===== src/rtl/fnd_scan.sv =====
// Time-multiplexed N-digit 7-segment driver: staged digit capture, frame-aligned display
// update, hex/decimal decode, leading-zero blanking and per-digit blank/blink/dp.
module fnd_scan #(
  parameter int NUM_DIGITS   = 4,
  parameter int SCAN_DIV     = 50000,
  parameter int HEX_MODE     = 1,
  parameter int BLINK_FRAMES = 64
) (
  input  logic                    clk,
  input  logic                    rst,
  input  logic                    load,
  input  logic [4*NUM_DIGITS-1:0] digits,
  input  logic [NUM_DIGITS-1:0]   blank,
  input  logic [NUM_DIGITS-1:0]   blink,
  input  logic [NUM_DIGITS-1:0]   dp,
  input  logic                    lz_en,
  output logic [6:0]              seg_n,
  output logic                    dp_n,
  output logic [NUM_DIGITS-1:0]   dig_n,
  output logic                    frame_done
);

  localparam int CW = (SCAN_DIV > 1) ? $clog2(SCAN_DIV) : 1;
  localparam int IW = $clog2(NUM_DIGITS);
  localparam int BW = (BLINK_FRAMES > 1) ? $clog2(BLINK_FRAMES) : 1;
  localparam logic [CW-1:0] CNT_LAST = CW'(SCAN_DIV - 1);
  localparam logic [IW-1:0] IDX_LAST = IW'(NUM_DIGITS - 1);
  localparam logic [BW-1:0] BLK_LAST = BW'(BLINK_FRAMES - 1);

  function automatic logic [6:0] decode(input logic [3:0] v);
    case (v)
      4'h0:    decode = 7'h40;
      4'h1:    decode = 7'h79;
      4'h2:    decode = 7'h24;
      4'h3:    decode = 7'h30;
      4'h4:    decode = 7'h19;
      4'h5:    decode = 7'h12;
      4'h6:    decode = 7'h02;
      4'h7:    decode = 7'h78;
      4'h8:    decode = 7'h00;
      4'h9:    decode = 7'h10;
      4'hA:    decode = (HEX_MODE != 0) ? 7'h08 : 7'h7F;
      4'hB:    decode = (HEX_MODE != 0) ? 7'h03 : 7'h7F;
      4'hC:    decode = (HEX_MODE != 0) ? 7'h46 : 7'h7F;
      4'hD:    decode = (HEX_MODE != 0) ? 7'h21 : 7'h7F;
      4'hE:    decode = (HEX_MODE != 0) ? 7'h06 : 7'h7F;
      4'hF:    decode = (HEX_MODE != 0) ? 7'h0E : 7'h7F;
      default: decode = 7'h7F;
    endcase
  endfunction

  logic [CW-1:0]           cnt_q, cnt_d;
  logic [IW-1:0]           idx_q, idx_d;
  logic [BW-1:0]           blk_q, blk_d;
  logic                    phase_q, phase_d;
  logic [4*NUM_DIGITS-1:0] stg_dig_q, stg_dig_d, disp_dig_q, disp_dig_d;
  logic [NUM_DIGITS-1:0]   stg_blank_q, stg_blank_d, disp_blank_q, disp_blank_d;
  logic [NUM_DIGITS-1:0]   stg_blink_q, stg_blink_d, disp_blink_q, disp_blink_d;
  logic [NUM_DIGITS-1:0]   stg_dp_q, stg_dp_d, disp_dp_q, disp_dp_d;
  logic                    stg_lz_q, stg_lz_d, disp_lz_q, disp_lz_d;
  logic [6:0]              seg_q, seg_d;
  logic                    dpn_q, dpn_d;
  logic [NUM_DIGITS-1:0]   dig_q, dig_d;
  logic                    fd_q, fd_d;

  logic                    tick_s, frame_end_s, dark_s, hi_zero_s;
  logic [3:0]              cur_val_s;
  logic [NUM_DIGITS-1:0]   lz_dark_s;

  assign tick_s      = (cnt_q == CNT_LAST);
  assign frame_end_s = tick_s && (idx_q == IDX_LAST);

  // Leading-zero mask over the display regs, then the dark decision for the digit in view.
  always_comb begin
    hi_zero_s = 1'b1;
    lz_dark_s = '0;
    for (int i = NUM_DIGITS - 1; i >= 0; i--) begin
      hi_zero_s    = hi_zero_s & (disp_dig_q[4*i +: 4] == 4'h0);
      lz_dark_s[i] = disp_lz_q & hi_zero_s & (i != 0);
    end
    cur_val_s = disp_dig_q[4*idx_q +: 4];
    dark_s    = disp_blank_q[idx_q] | (disp_blink_q[idx_q] & phase_q) | lz_dark_s[idx_q];
  end

  // Next-state for scan position, prescaler, blink timing, staging/display and pin outputs.
  always_comb begin
    cnt_d        = cnt_q;
    idx_d        = idx_q;
    blk_d        = blk_q;
    phase_d      = phase_q;
    seg_d        = seg_q;
    dpn_d        = dpn_q;
    dig_d        = dig_q;
    fd_d         = frame_end_s;
    disp_dig_d   = disp_dig_q;
    disp_blank_d = disp_blank_q;
    disp_blink_d = disp_blink_q;
    disp_dp_d    = disp_dp_q;
    disp_lz_d    = disp_lz_q;

    if (tick_s) begin
      cnt_d = '0;
      idx_d = (idx_q == IDX_LAST) ? '0 : idx_q + 1'b1;
      dig_d = '1;
      dig_d[idx_q] = 1'b0;
      if (dark_s) begin
        seg_d = 7'h7F;
        dpn_d = 1'b1;
      end else begin
        seg_d = decode(cur_val_s);
        dpn_d = ~disp_dp_q[idx_q];
      end
    end else begin
      cnt_d = cnt_q + 1'b1;
    end

    // Display takes the staging copy only at frame boundaries, so a frame never tears.
    if (frame_end_s) begin
      disp_dig_d   = stg_dig_q;
      disp_blank_d = stg_blank_q;
      disp_blink_d = stg_blink_q;
      disp_dp_d    = stg_dp_q;
      disp_lz_d    = stg_lz_q;
      if (blk_q == BLK_LAST) begin
        blk_d   = '0;
        phase_d = ~phase_q;
      end else begin
        blk_d = blk_q + 1'b1;
      end
    end else begin
      blk_d = blk_q;
    end

    if (load) begin
      stg_dig_d   = digits;
      stg_blank_d = blank;
      stg_blink_d = blink;
      stg_dp_d    = dp;
      stg_lz_d    = lz_en;
    end else begin
      stg_dig_d   = stg_dig_q;
      stg_blank_d = stg_blank_q;
      stg_blink_d = stg_blink_q;
      stg_dp_d    = stg_dp_q;
      stg_lz_d    = stg_lz_q;
    end
  end

  // State and output registers.
  always_ff @(posedge clk or posedge rst) begin
    if (rst) begin
      cnt_q        <= '0;
      idx_q        <= '0;
      blk_q        <= '0;
      phase_q      <= 1'b0;
      stg_dig_q    <= '0;
      stg_blank_q  <= '0;
      stg_blink_q  <= '0;
      stg_dp_q     <= '0;
      stg_lz_q     <= 1'b0;
      disp_dig_q   <= '0;
      disp_blank_q <= '0;
      disp_blink_q <= '0;
      disp_dp_q    <= '0;
      disp_lz_q    <= 1'b0;
      seg_q        <= 7'h7F;
      dpn_q        <= 1'b1;
      dig_q        <= '1;
      fd_q         <= 1'b0;
    end else begin
      cnt_q        <= cnt_d;
      idx_q        <= idx_d;
      blk_q        <= blk_d;
      phase_q      <= phase_d;
      stg_dig_q    <= stg_dig_d;
      stg_blank_q  <= stg_blank_d;
      stg_blink_q  <= stg_blink_d;
      stg_dp_q     <= stg_dp_d;
      stg_lz_q     <= stg_lz_d;
      disp_dig_q   <= disp_dig_d;
      disp_blank_q <= disp_blank_d;
      disp_blink_q <= disp_blink_d;
      disp_dp_q    <= disp_dp_d;
      disp_lz_q    <= disp_lz_d;
      seg_q        <= seg_d;
      dpn_q        <= dpn_d;
      dig_q        <= dig_d;
      fd_q         <= fd_d;
    end
  end

  assign seg_n      = seg_q;
  assign dp_n       = dpn_q;
  assign dig_n      = dig_q;
  assign frame_done = fd_q;

endmodule


===== config.mk =====
export PLATFORM = ihp-sg13g2
export DESIGN_NAME = fnd_scan
export DESIGN_NICKNAME = d
export VERILOG_FILES = /design/src/rtl/fnd_scan.sv
export SDC_FILE = /design/constraint.sdc
export NUM_CORES = 1
export LEC_CHECK = 0
export ABC_AREA = 1
export BUFFER_PORTS_ARGS = -buffer_cell sg13g2_buf_2
export CAP_MARGIN = 20
export CELL_PAD_IN_SITES_DETAIL_PLACEMENT = 0
export CELL_PAD_IN_SITES_GLOBAL_PLACEMENT = 1
export CORE_MARGIN = 35
export CORE_UTILIZATION = 40
export DETAILED_ROUTE_END_ITERATION = 8
export GPL_ROUTABILITY_DRIVEN = 0
export MAX_ROUTING_LAYER = Metal4
export PLACE_DENSITY_LB_ADDON = 0.1
export SYNTH_ARGS = -nofsm -noshare
export SYNTH_HDL_FRONTEND = slang
export SYNTH_SLANG_ARGS = --single-unit

===== constraint.sdc =====
create_clock -name clk -period 3 [get_ports clk]
set_clock_uncertainty 0.15 [all_clocks]
set_input_delay 0.15 -clock clk [delete_from_list [all_inputs] [get_ports clk]]
set_output_delay 0.15 -clock clk [all_outputs]
set_load 0.02 [all_outputs]

===== ihp-sg13g2_excerpts/config.mk =====
# Excerpt of ihp-sg13g2/config.mk
# A value set with ?= is a default, which the design's own settings replace.
export DONT_USE_CELLS += \
sg13g2_lgcp_1 \
sg13g2_sighold \
sg13g2_slgcp_1 \
sg13g2_dfrbp_2
export CORE_MARGIN ?= 17.5
export PLACE_DENSITY ?= 0.65
export MIN_ROUTING_LAYER    ?= Metal2
export MAX_ROUTING_LAYER    ?= Metal5

===== ihp-sg13g2_excerpts/tech.lef =====
# Excerpt of ihp-sg13g2/lef/sg13g2_tech.lef
LAYER Metal1
  TYPE ROUTING ;
  DIRECTION HORIZONTAL ;
  PITCH 0.42 ;
  WIDTH 0.16 ;
END Metal1
LAYER Metal2
  TYPE ROUTING ;
  DIRECTION VERTICAL ;
  PITCH 0.48 ;
  WIDTH 0.20 ;
END Metal2
LAYER Metal3
  TYPE ROUTING ;
  DIRECTION HORIZONTAL ;
  PITCH 0.42 ;
  WIDTH 0.20 ;
END Metal3
LAYER Metal4
  TYPE ROUTING ;
  DIRECTION VERTICAL ;
  PITCH 0.48 ;
  WIDTH 0.20 ;
END Metal4
LAYER Metal5
  TYPE ROUTING ;
  DIRECTION HORIZONTAL ;
  PITCH 0.42 ;
  WIDTH 0.20 ;
END Metal5
# Excerpt of ihp-sg13g2/lef/sg13g2_stdcell.lef
SITE CoreSite
  CLASS CORE ;
  SIZE 0.48 BY 3.78 ;
END CoreSite

===== ihp-sg13g2_excerpts/setRC.tcl =====
# Excerpt of ihp-sg13g2/setRC.tcl
# kohm/um and pF/um, for estimates until the routed wires are extracted.
set_layer_rc -layer Metal2 -resistance 2.53519E-03 -capacitance 1.69121E-04
set_layer_rc -layer Metal3 -resistance 1.54329E-03 -capacitance 1.82832E-04
set_layer_rc -layer Metal4 -resistance 6.31424E-04 -capacitance 1.66454E-04
set_layer_rc -layer Metal5 -resistance 6.84051E-04 -capacitance 8.57431E-05
set_wire_rc -signal -resistance 2.07259E-03 -capacitance 1.73072E-04
set_wire_rc -clock -resistance 2.48603E-03 -capacitance 1.44812E-04

===== ihp-sg13g2_excerpts/cells.lib =====
/* Excerpt of the cell library that the flow read, with its values unchanged. Cells: for some kinds
   of gate, the type with the most instances after synthesis of the first run. Some cells of the
   worst setup path after layout of the first run are included. Delay tables are given for some arcs
   of that path, cut to the rows and columns near its slews and loads. Everything else is left out.
   */
/* ihp-sg13g2/lib/sg13g2_stdcell_typ_1p20V_25C.lib */
library (sg13g2_stdcell_typ_1p20V_25C) {
  delay_model : table_lookup;
  capacitive_load_unit (1,pf);
  leakage_power_unit : "1pW";
  time_unit : "1ns";
  voltage_unit : "1V";
  nom_temperature : 25;
  nom_voltage : 1.2;
  operating_conditions (sg13g2_stdcell_typ_1p20V_25C) {
    process : 1;
    temperature : 25;
    voltage : 1.2;
  }
  lu_table_template (TIMING_DELAY_7x7ds1) {
    variable_1 : input_net_transition;
    variable_2 : total_output_net_capacitance;
  }
  cell (sg13g2_dfrbpq_1) {
    area : 48.9888;
    cell_leakage_power : 510.516;
    pin (Q) {
      direction : "output";
      function : "IQ";
      max_capacitance : 0.3;
      timing () {
        related_pin : "CLK";
        timing_sense : non_unate;
        timing_type : rising_edge;
        cell_rise (TIMING_DELAY_7x7ds1) {
          index_1 ("0.0186, 0.0966");
          index_2 ("0.001, 0.0234, 0.039");
          values ( \
            "0.156312, 0.221556, 0.264872", \
            "0.193883, 0.259702, 0.303134" \
          );
        }
      }
    }
    pin (CLK) {
      direction : "input";
      capacitance : 0.00276968;
    }
    pin (D) {
      direction : "input";
      capacitance : 0.00141962;
    }
    pin (RESET_B) {
      direction : "input";
      capacitance : 0.00508666;
    }
    ff (IQ,IQN) {
      clear : "RESET_B'";
      clocked_on : "CLK";
      next_state : "D";
    }
  }
  cell (sg13g2_inv_1) {
    area : 5.4432;
    cell_leakage_power : 63.0032;
    pin (Y) {
      direction : "output";
      function : "!(A)";
      max_capacitance : 0.3;
    }
    pin (A) {
      direction : "input";
      capacitance : 0.00286745;
    }
  }
  cell (sg13g2_nand2_1) {
    area : 7.2576;
    cell_leakage_power : 81.2456;
    pin (Y) {
      direction : "output";
      function : "!(A*B)";
      max_capacitance : 0.3;
    }
    pin (A) {
      direction : "input";
      capacitance : 0.00288593;
    }
    pin (B) {
      direction : "input";
      capacitance : 0.00297812;
    }
  }
  cell (sg13g2_nand2_2) {
    area : 10.8864;
    pin (Y) {
      direction : "output";
      function : "!(A*B)";
      max_capacitance : 0.6;
      timing () {
        related_pin : "A";
        timing_sense : negative_unate;
        timing_type : combinational;
        cell_fall (TIMING_DELAY_7x7ds1) {
          index_1 ("0.0186, 0.0966, 0.174, 0.3294, 0.6408");
          index_2 ("0.001, 0.0468, 0.078");
          values ( \
            "0.027759, 0.128487, 0.194985", \
            "0.0486642, 0.169885, 0.237191", \
            "0.0604594, 0.205843, 0.277278", \
            "0.0763355, 0.262417, 0.345925", \
            "0.099341, 0.346731, 0.452737" \
          );
        }
      }
    }
    pin (A) {
      direction : "input";
      capacitance : 0.00559162;
    }
    pin (B) {
      direction : "input";
      capacitance : 0.00571313;
    }
  }
  cell (sg13g2_nand4_1) {
    area : 10.8864;
    pin (Y) {
      direction : "output";
      function : "!(A*B*C*D)";
      max_capacitance : 0.3;
      timing () {
        related_pin : "A";
        timing_sense : negative_unate;
        timing_type : combinational;
        cell_fall (TIMING_DELAY_7x7ds1) {
          index_1 ("0.0186, 0.0966, 0.174, 0.3294, 0.6408");
          index_2 ("0.001, 0.0234, 0.039");
          values ( \
            "0.0571422, 0.23621, 0.358715", \
            "0.0832838, 0.269501, 0.392465", \
            "0.101703, 0.302745, 0.426483", \
            "0.128065, 0.362824, 0.492718", \
            "0.166688, 0.458366, 0.607765" \
          );
        }
      }
    }
    pin (A) {
      direction : "input";
      capacitance : 0.00287103;
    }
    pin (B) {
      direction : "input";
      capacitance : 0.00301034;
    }
    pin (C) {
      direction : "input";
      capacitance : 0.00302907;
    }
    pin (D) {
      direction : "input";
      capacitance : 0.00299934;
    }
  }
  cell (sg13g2_nor2_1) {
    area : 7.2576;
    cell_leakage_power : 82.9235;
    pin (Y) {
      direction : "output";
      function : "!(A+B)";
      max_capacitance : 0.3;
    }
    pin (A) {
      direction : "input";
      capacitance : 0.00304068;
    }
    pin (B) {
      direction : "input";
      capacitance : 0.00291906;
    }
  }
  cell (sg13g2_nor2b_2) {
    area : 12.7008;
    pin (Y) {
      direction : "output";
      function : "!(A+!B_N)";
      max_capacitance : 0.6;
      timing () {
        related_pin : "B_N";
        timing_sense : positive_unate;
        timing_type : combinational;
        cell_rise (TIMING_DELAY_7x7ds1) {
          index_1 ("0.0186, 0.0966, 0.174");
          index_2 ("0.001, 0.0468, 0.078");
          values ( \
            "0.0785573, 0.213982, 0.30378", \
            "0.116584, 0.252127, 0.34221", \
            "0.14183, 0.278166, 0.368214" \
          );
        }
      }
    }
    pin (A) {
      direction : "input";
      capacitance : 0.00567165;
    }
    pin (B_N) {
      direction : "input";
      capacitance : 0.00268047;
    }
  }
  cell (sg13g2_nor3_2) {
    area : 16.3296;
    pin (Y) {
      direction : "output";
      function : "!(A+B+C)";
      max_capacitance : 0.6;
      timing () {
        related_pin : "C";
        timing_sense : negative_unate;
        timing_type : combinational;
        cell_rise (TIMING_DELAY_7x7ds1) {
          index_1 ("0.0186, 0.0966, 0.174, 0.3294, 0.6408");
          index_2 ("0.001, 0.0468");
          values ( \
            "0.0462979, 0.253526", \
            "0.0695274, 0.282839", \
            "0.0837911, 0.313448", \
            "0.103388, 0.372808", \
            "0.131708, 0.469908" \
          );
        }
      }
    }
    pin (A) {
      direction : "input";
      capacitance : 0.00575969;
    }
    pin (B) {
      direction : "input";
      capacitance : 0.0057518;
    }
    pin (C) {
      direction : "input";
      capacitance : 0.00557185;
    }
  }
  cell (sg13g2_o21ai_1) {
    area : 9.072;
    cell_leakage_power : 126.64;
    pin (Y) {
      direction : "output";
      function : "!((A1+A2)*B1)";
      max_capacitance : 0.3;
    }
    pin (A1) {
      direction : "input";
      capacitance : 0.00337155;
    }
    pin (A2) {
      direction : "input";
      capacitance : 0.0033406;
    }
    pin (B1) {
      direction : "input";
      capacitance : 0.00320963;
    }
  }
}

* Word level (Yosys, flattened, before mapping)
Memories as Yosys holds them, arrays and structs flattened.
Index checks and enable logic that the tools add are counted.
** Storage, ports and cells
- Input bits :: 32
- Memories :: 1
- Bits in read-only memories :: 112
- Flip-flop bits (word level) :: 96
** Cells by class
- Order comparisons :: 2
- Eq/ne operators :: 3
- Shift operators :: 1
- Muxes and demuxes :: 15
- $add $sub $neg :: 3
- Bitwise gates (word level) :: 11
- Reductions and logical operators :: 6
** Memories
- (name not given) :: words 16, bits a word 7, read ports 1, clocked after Yosys merged registers in 0, wr ports 0, line 31 : case (v)
** Operators by type and width (number)
- 16-bit by 1-bit adder with 16-bit output, second input constant :: 1
- 16-bit == test, second input constant :: 1
- 16-bit 2-to-1 mux :: 1
- 16-bit by 5-bit variable part select with 4-bit output :: 1
- 4-bit logical NOT :: 3
- 1-bit binary-select mux with 2-bit select :: 4
- 7-bit 2-to-1 mux :: 1
- 6-bit by 1-bit adder with 6-bit output, second input constant :: 1
- 1-bit AND :: 6
- 6-bit == test, second input constant :: 1
- 1-bit 2-to-1 mux :: 6
- 6-bit 2-to-1 mux :: 1
- 4-bit inverter :: 1
- 2-bit by 3-bit less-than comparator with 1-bit output, second input constant :: 1
- 2-bit by 1-bit adder with 2-bit output, second input constant :: 1
- 1-bit demux with 2-bit select :: 1
- 2-bit == test, second input constant :: 1
- 2-bit by 1-bit greater-or-equal comparator with 1-bit output, second input constant :: 1
- 1-bit logical AND :: 2
- 2-bit 2-to-1 mux :: 1
- 1-bit inverter :: 2
- 1-bit bitwise OR :: 2
- 2-bit AND reduction :: 1

* Logic depth before layout (Yosys ltp)
Gate-level depths: netlist of the first run.
- Word-level depth :: 8
- Mapped depth :: 11
- Gate-level depth less buffers :: 11

* Worst setup path after synthesis of the first run
OpenSTA, ideal clock, no wires.
- Path kind :: flip-flop to flip-flop
- From :: reg cnt_q[0]
- To :: reg cnt_q[15]
- Data required time :: 2730 ps
- Path buffers :: 0
- Library setup time :: 120 ps
- Period minus slack after synthesis :: 1604 ps
- Stages on the path, launching flop included :: 10
- Setup slack :: 1396 ps
- Arrival time :: 1335 ps
- Path through :: dfrbpq_1 -> nand2_2 -> nor3_2 -> nand4_1 -> nor3_2 -> nand4_1 -> nor3_2 -> nand2_2 -> nand2_2 -> nor2b_2
** Between the ends
- Word-level cells in the longest chain between the ends :: 2
- Elaborated cells on any way between the ends :: 3
- Those cells by class :: add/sub: 1; eq/ne: 1; mux: 1
** RTL lines
- start, declared :: line 52 : logic [CW-1:0] cnt_q, cnt_d;
- start signal, assigned :: line 171 : cnt_q <= cnt_d;
- 16-bit by 1-bit adder with 16-bit output / 16-bit == test (equally long branches) :: line 114, 70
- 16-bit 2-to-1 mux * :: line 101 : if (tick_s) begin
- net cnt_d[15] :: line 52
The timed path passes the listed nets; every way through them passes the cells marked *.
A chain may end at the register's enable or synchronous reset.

* Final worst setup path of the first run
Ends and elaborated chain as after synthesis.

* Use of the excerpt's cells after synthesis of the first run
** Instances and area
- dfrbpq_1 :: number 96, total area 4702.9 sq um
- o21ai_1 :: number 82, total area 743.9 sq um
- nand2_1 :: number 81, total area 587.9 sq um
- inv_1 :: number 72, total area 391.9 sq um
- nor2_1 :: number 26, total area 188.7 sq um
- nand4_1 :: number 9, total area 98.0 sq um
- nor3_2 :: number 3, total area 49.0 sq um
- nand2_2 :: number 3, total area 32.7 sq um
- nor2b_2 :: number 1, total area 12.7 sq um
- other types (14) :: number 86, total area 856.2 sq um
- all cells :: number 459, total area 7663.8 sq um

* Worst setup path after layout of the first run, arc by arc
With extracted wires. A load is pins plus wire; the timer also models wire resistance, so a delay can differ from the table's value at that load.
** Start of the path
- Path kind :: flip-flop to flip-flop
- Launch clock arrival :: 0.3358 ns
** Arcs
- dfrbpq_1 :: pins CLK -> Q, edge in and out rise -> rise, input wire delay 0.0000 ns, input slew 0.0348 ns, fanout 3, load capacitance 0.0163 pF, arc delay 0.2087 ns
- nand2_2 :: pins A -> Y, edge in and out rise -> fall, input wire delay 0.0001 ns, input slew 0.0743 ns, fanout 3, load capacitance 0.0157 pF, arc delay 0.0797 ns
- nor3_2 :: pins C -> Y, edge in and out fall -> rise, input wire delay 0.0001 ns, input slew 0.0648 ns, fanout 7, load capacitance 0.0336 pF, arc delay 0.2097 ns
- nand4_1 :: pins A -> Y, edge in and out rise -> fall, input wire delay 0.0008 ns, input slew 0.2392 ns, fanout 3, load capacitance 0.0147 pF, arc delay 0.2443 ns
- nor3_2 :: pins C -> Y, edge in and out fall -> rise, input wire delay 0.0001 ns, input slew 0.2198 ns, fanout 4, load capacitance 0.0161 pF, arc delay 0.1689 ns
- nand4_1 :: pins A -> Y, edge in and out rise -> fall, input wire delay 0.0002 ns, input slew 0.1548 ns, fanout 4, load capacitance 0.0218 pF, arc delay 0.2800 ns
- nor3_2 :: pins C -> Y, edge in and out fall -> rise, input wire delay 0.0003 ns, input slew 0.2740 ns, fanout 4, load capacitance 0.0194 pF, arc delay 0.1991 ns
- nand2_2 :: pins A -> Y, edge in and out rise -> fall, input wire delay 0.0002 ns, input slew 0.1818 ns, fanout 2, load capacitance 0.0091 pF, arc delay 0.0872 ns
- nand2_2 :: pins A -> Y, edge in and out fall -> rise, input wire delay 0.0000 ns, input slew 0.0635 ns, fanout 1, load capacitance 0.0031 pF, arc delay 0.0348 ns
- nor2b_2 :: pins B_N -> Y, edge in and out rise -> rise, input wire delay 0.0000 ns, input slew 0.0258 ns, fanout 1, load capacitance 0.0024 pF, arc delay 0.0862 ns
** End of the path
- Arrival time :: 1.9363 ns
- Data required time :: 3.0699 ns
- Setup slack :: 1.1336 ns

==> flow_summary.ini, run 1 <==
[status]
status = finished, violations left
violations = hold timing, fanout limit

[grt]
grt-ovfl-total = 0
first_global_vias = 3373
grt_max_degree = 17
grt_pass1_wl_mm = 21.01
antenna_found_initial = 0
track_usage_pct = 5.853

[placement]
place.port_buffers = 44
dp_hpwl_mm = 10.17

[final_layout]
final_common_cell = dfrbpq_1
syn2layout_area_growth_pct = 21.38
final_nets = 617
final_cell_mix = dfrbpq_1 (96), o21ai_1 (82), nand2_1 (81)
drive_gt1_share_pct = 11.66
num_antenna_cells = 0

[pwr]
seqPwrFrac_pct = 68.5
powerDensity_mw_per_mm2 = 276.3
p_leak_nw = 612.5
ir_drop_uv = 2733
power_mw = 2.570
p_clk_share_pct = 27.3
internal_power_mw = 2.216
swShare_pct = 13.74
switching_power_uw = 353.2
pwr-share-comb_pct = 4.2

[drt]
drtAntennaViolNets = 0
drtIter0Drc = 107
dr.pass1.iters = 4
drt-total-wl_mm = 13.28
wl_per_cell_um = 22.77
drc = 0
viasPerCell = 5.561
route.vias.total = 3242

[worst_setup_path]
cp_cell_sequence = nand2_2, nor3_2, nand4_1, nor3_2, nand4_1, nor3_2, nand2_2, nand2_2, nor2b_2
reg2reg_to = cnt_q[15]
cp_data_arrival_time_ps = 1940
required_ps = 3070
cpPeakStageDelay_ps = 280
r2r_slack_ps = 1130
start_kind = register
r2r_cells = 9
endpoint_kind = register
critPathKind = reg -> reg
cpMaxStageDelayCell = nand4_1
crit_fanout = 7
reg2reg_from = cnt_q[0]

[floorplanning]
num_rows = 35
die_h_um = 208.4
core_area_mm2 = 0.01829
dieArea_mm2 = 0.04344
die_w_um = 208.4
io_pins = 45
initial_core_util_pct = 41.90
taps = 0

[synth]
ys_warn_count = 1
yosysTopAreaCell = dfrbpq_1
yosys.area.top_type_share_pct = 61.37
syn-instance-count = 459
synth_top_cells_by_area = dfrbpq_1 (61%), o21ai_1 (9.7%), nand2_1 (7.7%)
synth.distinct_cells = 23
synthesis.area_mm2 = 0.007664
ys_ff_latch = 96
synth_flop_cell = dfrbpq_1
ys_seq_area_share_pct = 61.37
avgSynthCellArea_um2 = 16.70
synth_nets = 491

[sta]
period_share_pct = 62.21
post-route-min-period_ps = 1866
final_max_slew_viol_count = 0
finalHoldViolations = 1
slew_headroom_pct = 85.93
setup_tns_ps = 0
finalSetupViolations = 0
hold_ws_ps = -0.2124
worst_pin_slew_ps = 352.7
drv_fanout = 1
rsz0062_at_grt = false
fmax_mhz = 535.8

[cts]
post-cts-setup-buffers = 0
clock_latency_ps = 340
holdBufCountCts = 43
ctsHtreeMaxLevel = 4
cts_tree = built
cts-root-buf = buf_4
post_cts_resized = 0
cts_buffer_depth = 2
clock_sinks = 96
clkTransAtPathRegs_ps = 30
numCtsBuffers = 17

[flow_run]
drv_cap = 0

[min_path]
hold_class = in -> async
## per-stage QoR
step                area, um2  utilization (%)  hold WS [ps]  worst slack, ps  instances
floorplan                7664                -         95.57            837.2        459
global placement         8208            44.88         119.6             1165        523
detailed placement       8208            44.88         121.3             1140        523
CTS                      9302            50.86         15.82             1129        583
global route             9302            50.86        0.4376            933.8        583
finish                   9302            50.86       -0.2124             1134        583
## cell type report
type | count | area [um2]
Multi-Input combinational cell | 274 | 2446
Inverter | 72 | 391.9
Timing Repair Buffer | 124 | 1370
Sequential cell | 96 | 4703
Clock buffer | 17 | 391.9
Fill cell | 1062 | 8987
## flip-flops by register name, summed over array words and instances, names as in the netlist, 4 cells and up
signal / cells
disp_dig_q: 16
disp_dp_q: 4
dig_n: 4
cnt_q: 16
disp_blink_q: 4
stg_dp_q: 4
blk_q: 6
seg_n: 7
stg_blink_q: 4
stg_dig_q: 16
stg_blank_q: 4
disp_blank_q: 4
## cells by family (layout without fill, tap and decap cells)
group                  count (synthesis)  count (layout)  share of synthesized area, %
XOR/XNOR                              13              13                         2.462
AND/OR/NAND/NOR                      164             164                         17.78
AO/OA/AOI/OAI                         97              97                         11.67
flip-flops                            96              96                         61.37
buffers and inverters                 89             213                         6.724
## routing by layer
metal	GRT usage [%]	up-vias	routed length, um
Metal2	9.934	1401	6873
Metal4	0	0	152
Metal5	-	-	0
Metal1	-	1807	-
Metal3	7.255	34	6251
## critical path: cells and delay by family (launching register included)
| kind | cells | cell delay (ps) |
|---|---|---|
| DFF | 1 | 210 |
| and+or+nand+nor | 9 | 1390 |
## power groups by stage
stage / combinational, mW / sequential (mW) / clock (mW)
6_report: 0.109 / 1.76 / 0.701
5_1_grt: 0.122 / 1.76 / 0.773
4_1_cts: 0.110 / 1.76 / 0.726
3_5_place_dp: 0.0720 / 1.78 / 0
3_3_place_gp: 0.0712 / 1.78 / 0
2_1_floorplan: 0.0405 / 1.78 / 0
## synthesized netlist by cell type (4+ instances only)
cell and n:
dfrbpq_1 96, nand3_1 14, inv_1 72, nand2b_1 5
nand4_1 9, nand2_1 81, nor2_1 26, nor3_1 9
buf_1 17, xnor2_1 10, o21ai_1 82, a22oi_1 5
nor2b_1 4, a21oi_1 9
## how the worst max path moves through the flow
stage	start	endpoint	slack [ps]	depth (start not counted)
finish	cnt_q[0]	cnt_q[15]	1130	9
global route	cnt_q[0]	cnt_q[15]	930	9
CTS	cnt_q[0]	cnt_q[15]	1130	9
detailed placement	cnt_q[0]	cnt_q[15]	1140	9
global placement	cnt_q[0]	seg_n[2]	1170	8
floorplan	rst	blk_q[0]	840	1
Power figures use the tool's default switching activity.
==> run 2, diff against run 1 <==
--- a/config.mk
+++ b/config.mk
@@ -5,7 +5,7 @@
 export SDC_FILE = /design/constraint.sdc
 export NUM_CORES = 1
 export LEC_CHECK = 0
-export ABC_AREA = 1
+export ABC_AREA = 0
 export BUFFER_PORTS_ARGS = -buffer_cell sg13g2_buf_2
 export CAP_MARGIN = 20
 export CELL_PAD_IN_SITES_DETAIL_PLACEMENT = 0
==> constraint.sdc (replaced) <==
create_clock -name clk -period 1.8 [get_ports clk]
set_clock_uncertainty 0.15 [all_clocks]
set_input_delay 0.09 -clock clk [delete_from_list [all_inputs] [get_ports clk]]
set_output_delay 0.09 -clock clk [all_outputs]
set_load 0.02 [all_outputs]
==> flow_summary.ini, run 2 <==
[final_layout]
final_common_cell = dfrbpq_1
final_cell_mix = dfrbpq_1 (96), mux2_1 (58), buf_2 (44), buf_1 (44), dlygate4sd3_1 (32)
num_antenna_cells = 0
reg_top3 = cnt_q: 16 flops, disp_dig_q: 16 flops, stg_dig_q: 16 flops
syn2layout_area_growth_pct = 23.99
fill_cells = 1038
drive_gt1_share_pct = 15.72
multi_input_area_mm2 = 0.002781
final-seq-area_mm2 = 0.004703
final_nets = 492
final_util_pct = 50.87

[synth]
avgSynthCellArea_um2 = 23.12
yosysMostFrequentCell = dfrbpq_1
yosys.area.top_type_share_pct = 60.73
ys_warn_count = 1
syn-instance-count = 335
synth_flop_cell = dfrbpq_1
yosysTopAreaCell = dfrbpq_1
yosys-top-cells-count = dfrbpq_1 (96), mux2_1 (58), nand2_1 (24)
synthesis.area_mm2 = 0.007744
synth_top_cells_by_area = dfrbpq_1 (61%), mux2_1 (14%), xnor2_1 (3.4%)
ys_ff_latch = 96
ys_seq_area_share_pct = 60.73
synth_nets = 367
synth.distinct_cells = 33

[pwr]
p_leak_nw = 646.1
ir_drop_uv = 6089
powerDensity_mw_per_mm2 = 524.7
power_mw = 5.038

[drt]
drtAntennaViolNets = 0
drc = 0
viasPerCell = 5.904
dr.pass1.iters = 4
drtIter0Drc = 76
drt-total-wl_mm = 12.24
wl_per_cell_um = 26.71
route.vias.total = 2704

[worst_setup_path]
required_ps = 1810
reg2reg_to = seg_n[4]
reg2reg_from = idx_q[0]
cp_data_arrival_time_ps = 1560
startpoint = idx_q[0]
r2r_cells = 6
crit_fanout = 8
endpoint_kind = register
start_kind = register
critPathKind = reg -> reg
r2r_slack_ps = 250

[sta]
post-route-min-period_ps = 1553
period_share_pct = 86.30
slew_headroom_pct = 89.89
finalHoldViolations = 0
drv_fanout = 1
rsz0062_at_grt = false
setup_tns_ps = 0
worst_pin_slew_ps = 253.5
finalSetupViolations = 0
fmax_mhz = 643.7
final_max_slew_viol_count = 0

[cts]
post-cts-setup-buffers = 0
clkTransAtPathRegs_ps = 30
cts_buffer_depth = 2
clock_sinks = 96
cts-root-buf = buf_8
clock_latency_ps = 290
cts_tree = built
ctsHtreeMaxLevel = 4
numCtsBuffers = 17

[grt]
track_usage_pct = 5.354
gr-usage-metal4_pct = 0.009748
grt_max_degree = 17
first_global_vias = 2984
use_metal3_pct = 6.717
busiest_layer = Metal2
antenna_found_initial = 0
grt-ovfl-total = 0
grt_pass1_wl_mm = 19.60
grt_util_metal2_pct = 8.978

[floorplanning]
dieArea_mm2 = 0.04374
num_rows = 36
die_h_um = 209.1
die_w_um = 209.1
taps = 0
core_area_mm2 = 0.01888
io_pins = 45
initial_core_util_pct = 41.02

[placement]
place.port_buffers = 44
dp_hpwl_mm = 9.557

[status]
violations = fanout limit
status = finished, violations left

[flow_run]
drv_cap = 0

[min_path]
hold_class = in -> async
-- run 2: cell count changes after synthesis, moves of 6 or more --
| cell | before | now |
|---|---|---|
| nand3_1 | 14 | 7 |
| nor2_1 | 26 | 11 |
| inv_1 | 72 | 16 |
| buf_1 | 17 | 9 |
| mux4_1 | 0 | 6 |
| o21ai_1 | 82 | 15 |
| xnor2_1 | 10 | 18 |
| mux2_1 | 0 | 58 |
| nand2_1 | 81 | 24 |
-- run 2: layout make-up --
class,count,share of cell area (%)
clock buffers,17,7.804
inverters,16,0.9259
multi-input cells,207,28.97
flip-flops and latches,96,48.98
repair buffers,122,13.32
-- run 2: how the worst max path moves through the flow --
stage,endpoint,cells after the start
6_report,seg_n[4],6
3_3_place_gp,seg_n[1],6
4_1_cts,seg_n[1],6
3_5_place_dp,seg_n[1],6
2_1_floorplan,disp_dig_q[12],5
5_1_grt,seg_n[4],6
-- run 2: cells by family (layout without fill, tap and decap cells) --
group / after synthesis / after routing / synth area share (%)
simple gates: 91 / 91 / 11.15
xor+xnor: 25 / 25 / 4.686
flops: 96 / 96 / 60.73
compound gates: 26 / 26 / 3.280
buf+inv: 32 / 155 / 3.351
mux: 65 / 65 / 16.80
-- run 2: metal layers --
| metal | routed length (um) | vias up |
|---|---|---|
| Metal1 | - | 1498 |
| Metal2 | 6330 | 1195 |
| Metal3 | 5846 | 11 |
| Metal4 | 58 | 0 |
| Metal5 | 0 | - |
-- run 2: power breakdown --
| part | switching [mW] | total (mW) | internal (mW) |
|---|---|---|---|
| Sequential | 0.0210 | 2.95 | 2.93 |
| Clock | 0.601 | 1.93 | 1.33 |
| Combinational | 0.0513 | 0.154 | 0.103 |
-- run 2: what timing repair did --
action	in CTS	in global routing
hold buffers	32	0
hold endpoints to repair	29	0
resized for setup	0	0
-- run 2: per-stage QoR --
stage               hold WS (ps)  cells  setup slack (ps)  cell area, um2
floorplan                  69.21    335             324.5            7746
global placement           121.0    409             243.1            8330
detailed placement         127.9    409             244.7            8330
CTS                        16.16    458             239.0            9602
global route               25.75    458             129.8            9602
finish                     24.98    458             246.6            9602
-- run 2: worst max-delay path, stage by stage (launching register included) --
cell and delay (ps):
dfrbpq_1 330, mux4_1 350, buf_1 170, nor2b_1 80
o21ai_1 110, nand4_1 140, o21ai_1 110
==> run 3, diff against run 2 <==
--- a/config.mk
+++ b/config.mk
@@ -10,7 +10,7 @@
 export CAP_MARGIN = 20
 export CELL_PAD_IN_SITES_DETAIL_PLACEMENT = 0
 export CELL_PAD_IN_SITES_GLOBAL_PLACEMENT = 1
-export CORE_MARGIN = 35
+export CORE_MARGIN = 22
 export CORE_UTILIZATION = 40
 export DETAILED_ROUTE_END_ITERATION = 8
 export GPL_ROUTABILITY_DRIVEN = 0
==> flow_summary.ini, run 3 (synthesis gave the netlist of run 2 again) <==
[drt]
wl_metal4_um = 57
route.vias.total = 2667
wl_per_cell_um = 25.99
drtIter0Drc = 170
dr.pass1.iters = 4
viasPerCell = 5.900
metal2_length_mm = 6.346
drc = 0
wl_metal3_mm = 5.343
drt-total-wl_mm = 11.75
drtAntennaViolNets = 0
top_layer = Metal4

[cts]
clock_sinks = 96
post-cts-setup-buffers = 0
clock_latency_ps = 300
cts_buffer_depth = 2
ctsHtreeMaxLevel = 4
holdBufCountCts = 35
cts_tree = built
clkTransAtPathRegs_ps = 30
cts-root-buf = buf_8
post_cts_resized = 0
numCtsBuffers = 17

[final_layout]
final_cell_mix = dfrbpq_1 (96), mux2_1 (58), buf_2 (49)
reg_top3 = cnt_q: 16 flops, disp_dig_q: 16 flops, stg_dig_q: 16 flops
final_nets = 486
fill_cells = 1001
syn2layout_area_growth_pct = 23.69
num_antenna_cells = 0
drive_gt1_share_pct = 16.81
fin_area_mm2 = 0.009578
final_common_cell = dfrbpq_1
final_util_pct = 50.74

[worst_setup_path]
cpMostUsedCell = buf_1
critPathKind = reg -> reg
cpPeakStageDelay_ps = 300
reg2reg_to = disp_dig_q[3]
required_ps = 1830
endpoint_kind = register
crit_fanout = 8
r2r_slack_ps = 210
cp_cell_sequence = buf_1, nand2_1, nor4_2, buf_4, buf_1, mux2_1
cpMaxStageDelayCell = dfrbpq_1
r2r_cells = 6
start_kind = register
cp_data_arrival_time_ps = 1620
reg2reg_from = idx_q[0]

[sta]
finalHoldViolations = 0
post-route-min-period_ps = 1591
final_max_slew_viol_count = 0
fin_ws_ps = 208.9
rsz0062_at_grt = false
worst_pin_slew_ps = 295.0
period_share_pct = 88.39
slew_headroom_pct = 88.23
setup_tns_ps = 0
fmax_mhz = 628.5
drv_fanout = 1
finalSetupViolations = 0

[placement]
post_dp_cell_area_mm2 = 0.008257
place_ws_ps = 212.5
dp_hpwl_mm = 8.879
place.port_buffers = 44

[floorplanning]
num_rows = 36
core_area_mm2 = 0.01888
die_h_um = 183.1
initial_core_util_pct = 41.02
taps = 0
io_pins = 45
dieArea_mm2 = 0.03354
die_w_um = 183.1

[pwr]
power_mw = 5.047
swShare_pct = 13.39
ir_drop_uv = 9253
seqPwrFrac_pct = 58.5
switching_power_uw = 676.0
p_clk_share_pct = 38.3
pwr-share-comb_pct = 3.2
internal_power_mw = 4.370
p_leak_nw = 655.1
powerDensity_mw_per_mm2 = 526.9

[status]
violations = fanout limit
status = finished, violations left

[grt]
grt-ovfl-total = 0
first_global_vias = 2848
grt_pass1_wl_mm = 18.47
track_usage_pct = 6.952
grt_max_degree = 17
antenna_found_initial = 0

[min_path]
hp-start = seg_n[2]
holdPathEnd = seg_n[2]
hold_class = reg -> reg
hold_depth = 2

[flow_run]
drv_cap = 0
-- run 3: layout make-up --
class	instances	area (um2)	area share, %
multi-input cells	207	2781	29.04
inverters	16	88.91	0.9282
flip-flops and latches	96	4703	49.10
repair buffers	116	1256	13.11
clock buffers	17	749.3	7.823
-- run 3: worst max path at each step --
stage	slack [ps]	cells after the start	to	from
6_report	210	6	disp_dig_q[3]	idx_q[0]
3_3_place_gp	240	6	disp_dig_q[5]	cnt_q[6]
5_1_grt	80	6	disp_dig_q[3]	idx_q[0]
2_1_floorplan	320	5	disp_dig_q[12]	cnt_q[6]
4_1_cts	200	6	disp_dig_q[3]	idx_q[0]
3_5_place_dp	210	6	disp_dig_q[3]	idx_q[0]
-- run 3: routing by layer --
| layer | vias up | GRT usage [%] |
|---|---|---|
| Metal1 | 1485 | - |
| Metal2 | 1169 | 12.42 |
| Metal3 | 13 | 8.092 |
| Metal4 | 0 | 0 |
| Metal5 | - | - |
-- run 3: power groups by stage --
stage	clock network, mW	logic [mW]	registers [mW]
2_1_floorplan	0	0.0678	2.97
3_3_place_gp	0	0.108	2.98
3_5_place_dp	0	0.109	2.98
4_1_cts	1.96	0.161	2.96
5_1_grt	2.03	0.173	2.96
6_report	1.93	0.160	2.95
-- run 3: per-stage QoR --
stage          std cells  hold slack (ps)
6_report             452            129.9
5_1_grt              452            142.9
4_1_cts              452            133.8
3_5_place_dp         400            125.9
3_3_place_gp         400            124.2
2_1_floorplan        335            69.21
-- run 3: worst max-delay path: cells and delay by family (launching register included) --
family / cells / cell delay (ps)
muxes: 1 / 200
buffers and inverters: 3 / 570
and+or+nand+nor: 2 / 250
DFF: 1 / 300
